===== config.mk =====
export PLATFORM = ihp-sg13g2
export DESIGN_NAME = demux32_8_unpacker
export DESIGN_NICKNAME = d
export VERILOG_FILES = /design/src/rtl/demux32_8_unpacker.sv
export SDC_FILE = /design/constraint.sdc
export NUM_CORES = 1
export LEC_CHECK = 0
export BUFFER_PORTS_ARGS = -buffer_cell sg13g2_buf_4
export CAP_MARGIN = 15
export CORE_MARGIN = 20
export CORE_UTILIZATION = 23
export DETAILED_ROUTE_END_ITERATION = 8
export PLACE_DENSITY = 0.4
export SKIP_CTS_REPAIR_TIMING = 1
export SLEW_MARGIN = 20
export SYNTH_ARGS = -nofsm -noshare
export SYNTH_HDL_FRONTEND = slang
export SYNTH_SLANG_ARGS = --single-unit

===== constraint.sdc =====
create_clock -name clk_4f -period 1.1 [get_ports clk_4f]
set_input_delay 0 -clock clk_4f [delete_from_list [all_inputs] [get_ports clk_4f]]
set_output_delay 0 -clock clk_4f [all_outputs]
set_load 0.05 [all_outputs]

===== src/rtl/demux32_8_unpacker.sv =====
// Word-to-byte unpacker: takes 32-bit words and streams each one out as four
// consecutive bytes. A one-word pending buffer lets the next word be accepted
// while the current one is still shifting out, so back-to-back words stream
// without gaps.
module demux32_8_unpacker #(
    parameter bit MSB_FIRST = 1'b1
) (
    input  logic        clk_4f,
    input  logic        reset,
    input  logic [31:0] data_in,
    input  logic        valid_in,
    output logic        ready_out,
    output logic [7:0]  data_out,
    output logic        valid_out
);

    typedef enum logic {
        IDLE  = 1'b0,
        SHIFT = 1'b1
    } state_t;

    state_t      state, state_n;
    logic [1:0]  cnt, cnt_n;              // index of the byte currently on data_out
    logic [31:0] shift_reg, shift_reg_n;  // bytes of the current word not yet emitted
    logic [31:0] pend_reg, pend_reg_n;
    logic        pend_full, pend_full_n;
    logic [7:0]  data_out_n;
    logic        valid_out_n;

    logic        accept;
    logic        do_load;
    logic [31:0] load_word;

    // Leading byte of a word in the configured byte order.
    function automatic logic [7:0] lead_byte(input logic [31:0] w);
        return MSB_FIRST ? w[31:24] : w[7:0];
    endfunction

    // Word with its leading byte removed, remaining bytes moved up to the lead slot.
    function automatic logic [31:0] drop_byte(input logic [31:0] w);
        return MSB_FIRST ? {w[23:0], 8'h00} : {8'h00, w[31:8]};
    endfunction

    // The pending buffer being occupied is the only source of backpressure.
    assign ready_out = !reset && !pend_full;
    assign accept    = valid_in && ready_out;

    // Next-state and next-output logic.
    always_comb begin
        // NOTE: every signal written here gets a default first, so no path can
        // leave one unassigned and infer a latch.
        state_n     = state;
        cnt_n       = cnt;
        shift_reg_n = shift_reg;
        pend_reg_n  = pend_reg;
        pend_full_n = pend_full;
        data_out_n  = 8'h00;
        valid_out_n = 1'b0;
        do_load     = 1'b0;
        load_word   = data_in;

        unique case (state)
            IDLE: begin
                if (accept) begin
                    do_load   = 1'b1;
                    load_word = data_in;
                end
            end
            SHIFT: begin
                if (cnt != 2'd3) begin
                    data_out_n  = lead_byte(shift_reg);
                    valid_out_n = 1'b1;
                    shift_reg_n = drop_byte(shift_reg);
                    cnt_n       = cnt + 2'd1;
                    if (accept) begin
                        pend_reg_n  = data_in;
                        pend_full_n = 1'b1;
                    end
                end else if (pend_full) begin
                    // Drain the pending word; ready_out is low so nothing is accepted.
                    do_load     = 1'b1;
                    load_word   = pend_reg;
                    pend_full_n = 1'b0;
                end else if (accept) begin
                    do_load   = 1'b1;
                    load_word = data_in;
                end else begin
                    state_n = IDLE;
                    cnt_n   = 2'd0;
                end
            end
            default: state_n = IDLE;
        endcase

        // A load emits byte 0 immediately and keeps the remaining three.
        if (do_load) begin
            state_n     = SHIFT;
            cnt_n       = 2'd0;
            data_out_n  = lead_byte(load_word);
            valid_out_n = 1'b1;
            shift_reg_n = drop_byte(load_word);
        end
    end

    // State and output registers with synchronous reset.
    always_ff @(posedge clk_4f) begin
        // NOTE: sequential state uses non-blocking assignments so every register
        // samples the pre-edge values regardless of statement order.
        if (reset) begin
            state     <= IDLE;
            cnt       <= 2'd0;
            shift_reg <= 32'h0;
            pend_reg  <= 32'h0;
            pend_full <= 1'b0;
            data_out  <= 8'h00;
            valid_out <= 1'b0;
        end else begin
            state     <= state_n;
            cnt       <= cnt_n;
            shift_reg <= shift_reg_n;
            pend_reg  <= pend_reg_n;
            pend_full <= pend_full_n;
            data_out  <= data_out_n;
            valid_out <= valid_out_n;
        end
    end

endmodule


==> results by group <==
Timing
  – Final period util: 101%
  – Slew HR: 92.9%
  – Worst hold slack: -0.00212 ns
  – Clock Skew: 0.00499 ns
  – Hold Vio Cnt, Final: 1
  – Tmin final: 1.11 ns
  – Fmax: 0.900 GHz
  – Fin. max-slew vios: 0
  – RSZ-0062 raised after global routing: yes
  – Worst-margin pin slew: 0.178 ns
  – Max-fanout violation count: 1
  – # setup viols final: 4
  – Setup TNS: -0.0245 ns
  – Worst Slack Setup Final: -0.0113 ns

Pwr
  – PwrDens: 792 nW/um2
  – LEAKAGE: 1160 nW
  – Net Sw Frac: 17.4%
  – Pint: 6.04 mW
  – Sequential power share: approximately 48%
  – Comb power frac: under 10%
  – Clock group share of total power: 43.5%
  – Design Power: 7.31 mW
  – Sw power: 1.27 mW
  – Max rail drop VDD: 13400 uV

Logic synthesis
  – Synth Instances: about 390
  – Post-synthesis sequential area ratio: a little over half
  – Number of synthesized register bits: between 60 and 70
  – Synth warnings: 1
  – Leading area contributor after synthesis: dfrbpq_1
  – Avg Inst Size Synth: 16.5 um2
  – Synth area leaders: dfrbpq_1 52%, nand2_1 13%, a21oi_1 7.3%, nand3_1 4.8%, mux2_1 4.6%
  – Mapped Area: around 6400 um2
  – Post-synth top area share: 52.3%
  – Post-synth cell types: 25

Floorplan
  – Die Area: 42600 um2
  – Die Ht: 206 um
  – Die width: 206 um
  – # IOs: 45
  – Core Footprint: roughly 27000 um2
  – Well tap count: 0
  – Num rows: 43
  – Initial Util: 23.6%

Placement
  – Dpl cells: between 500 and 600
  – Port bufs: 44
  – Final GP Congestion: 0.477
  – Post-DP HPWL: 10200 um

Drt
  – Drt wl/cell: 22.6 um
  – Final WL: 13500 um
  – Antenna Nets Post-Route: 0
  – DR pass1 iterations: 4
  – Vias post-DR: between 3000 and 4000
  – DRC viols: 0
  – Initial drt markers: 132
  – Via density: 5.09

Clocking
  – TritonCTS Sinks: 68
  – Clock Latency Late Sink: about 0.3 ns
  – Clock tree buffer depth: 2
  – CTS Buf Count: 17
  – TritonCTS clock tree: built
  – CTS root buffer: buf_8
  – Reg clk slew, reported paths: around 0.03 ns
  – H-tree depth: 4

Global routing
  – GRT Residual Overflow: 0
  – First-pass GRT wire length: 20500 um
  – Initial antenna violation count: 0
  – Largest net degree at the start of global routing: 17
  – Tot GR Track Use: 4.40%
  – Vias in the first global route: 3112

Worst setup path
  – Setup crit end kind: flip-flop
  – Crit path max fanout: 8
  – Critical path class: flip-flop to flip-flop
  – CP arrival: 1.29 ns
  – CP startpoint kind: flip-flop
  – Worst endpoint required time: 1.28 ns

Layout
  – Share of cells above drive strength 1: about 18%
  – Non-filler cells, final: 597
  – Layout Nets: 619
  – Max reg flops: 32
  – ANT cells: 0
  – Fillers: ~1800
  – Syn-to-layout area delta: 44.7%

Run status
  – Failing checks: hold timing, fanout limit, setup timing
  – Outcome: finished with violations

Hold path
  – Min-delay worst type: input pin to flip-flop

Run
  – Max capacitance violation total: 0
-- cell usage in the layout (no fill, tap or decap), drive strengths merged --
cell type,n
buf,134
nand2,115
tiehi,68
dfrbpq,68
a21oi,51
nand3,34
dlygate4sd3,32
nor2,20
or2,17
a22oi,17
mux2,16
inv,13
o21ai,3
and2,3
and3,1
nand2b,1
nand4,1
nor2b,1
and4,1
nand3b,1
-- metal layers --
metal	track usage, %	wire [um]
Metal2	11.0	7550
Metal3	7.04	5810
Metal4	0	147
Metal5	0	0
-- logic make-up after synthesis --
kind of cell,after synthesis,share of synthesized area (%)
AO/OA/AOI/OAI,71,10.6
AND/OR/NAND/NOR,195,24.2
buffers and inverters,35,8.25
multiplexers,16,4.55
flip-flops,68,52.3
other,1,0.114
-- cells in the mapped netlist (all sizes together) --
| cell | number |
|---|---|
| a21oi | 51 |
| mux2 | 16 |
| nand4 | 1 |
| nor2 | 20 |
| nand2b | 1 |
| a22oi | 17 |
| nor2b | 1 |
| dfrbpq | 68 |
| inv | 1 |
| and2 | 3 |
| nand2 | 115 |
| and4 | 1 |
| buf | 34 |
| and3 | 1 |
| or2 | 17 |
| nand3 | 34 |
| o21ai | 3 |
| tiehi | 1 |
| nand3b | 1 |
-- stage by stage --
step                      utilization (%)  area [um2]  worst slack [ns]  hold slack [ns]
after CTS                            31.1        8390           -0.0947           -0.147
after global routing                 34.2        9220           -0.0927          0.00852
after detailed placement             28.0        7560           -0.0727            0.180
after global placement               28.0        7560           -0.0572            0.176
after floorplan                         -        6860          -0.00616            0.106
final                                34.2        9220           -0.0113         -0.00212
-- power by group through the flow --
stage	Combinational [mW]	Clock, mW	Sequential [mW]
6_report	0.613	3.18	3.51
3_5_place_dp	0.508	0	3.54
4_1_cts	0.510	3.27	3.51
2_1_floorplan	0.324	0	3.56
3_3_place_gp	0.506	0	3.54
5_1_grt	0.679	3.38	3.52
-- worst paths after layout --
kind                 startpoint       endpoint  slack [ns]  cells past startpoint
setup / recovery      valid_out   shift_reg[8]       -0.01                      7
hold / removal         valid_in      pend_full      -0.002                      4
setup reg to reg      valid_out   shift_reg[8]       -0.01                      7
hold reg to reg   shift_reg[20]  shift_reg[20]        0.29                      2
-- critical path, stage by stage (launching register included) --
cell      delay [ns]
dfrbpq_2        0.21
nand4_1         0.18
buf_1           0.13
buf_8           0.09
buf_16          0.08
mux2_2          0.15
a22oi_1         0.09
nor2_1          0.04
-- cell type report --
type                            instances  area (um2)  share of cell area (%)
Sequential cell                        68        3340                    36.2
Multi-Input combinational cell        282        2530                    27.4
Timing Repair Buffer                  146        2020                    21.9
Clock buffer                           20         771                    8.36
Tie cell                               68         494                    5.35
Clock inverter                         12        65.3                   0.708
Inverter                                1        5.44                  0.0590
(Power assumes the default switching activity.)
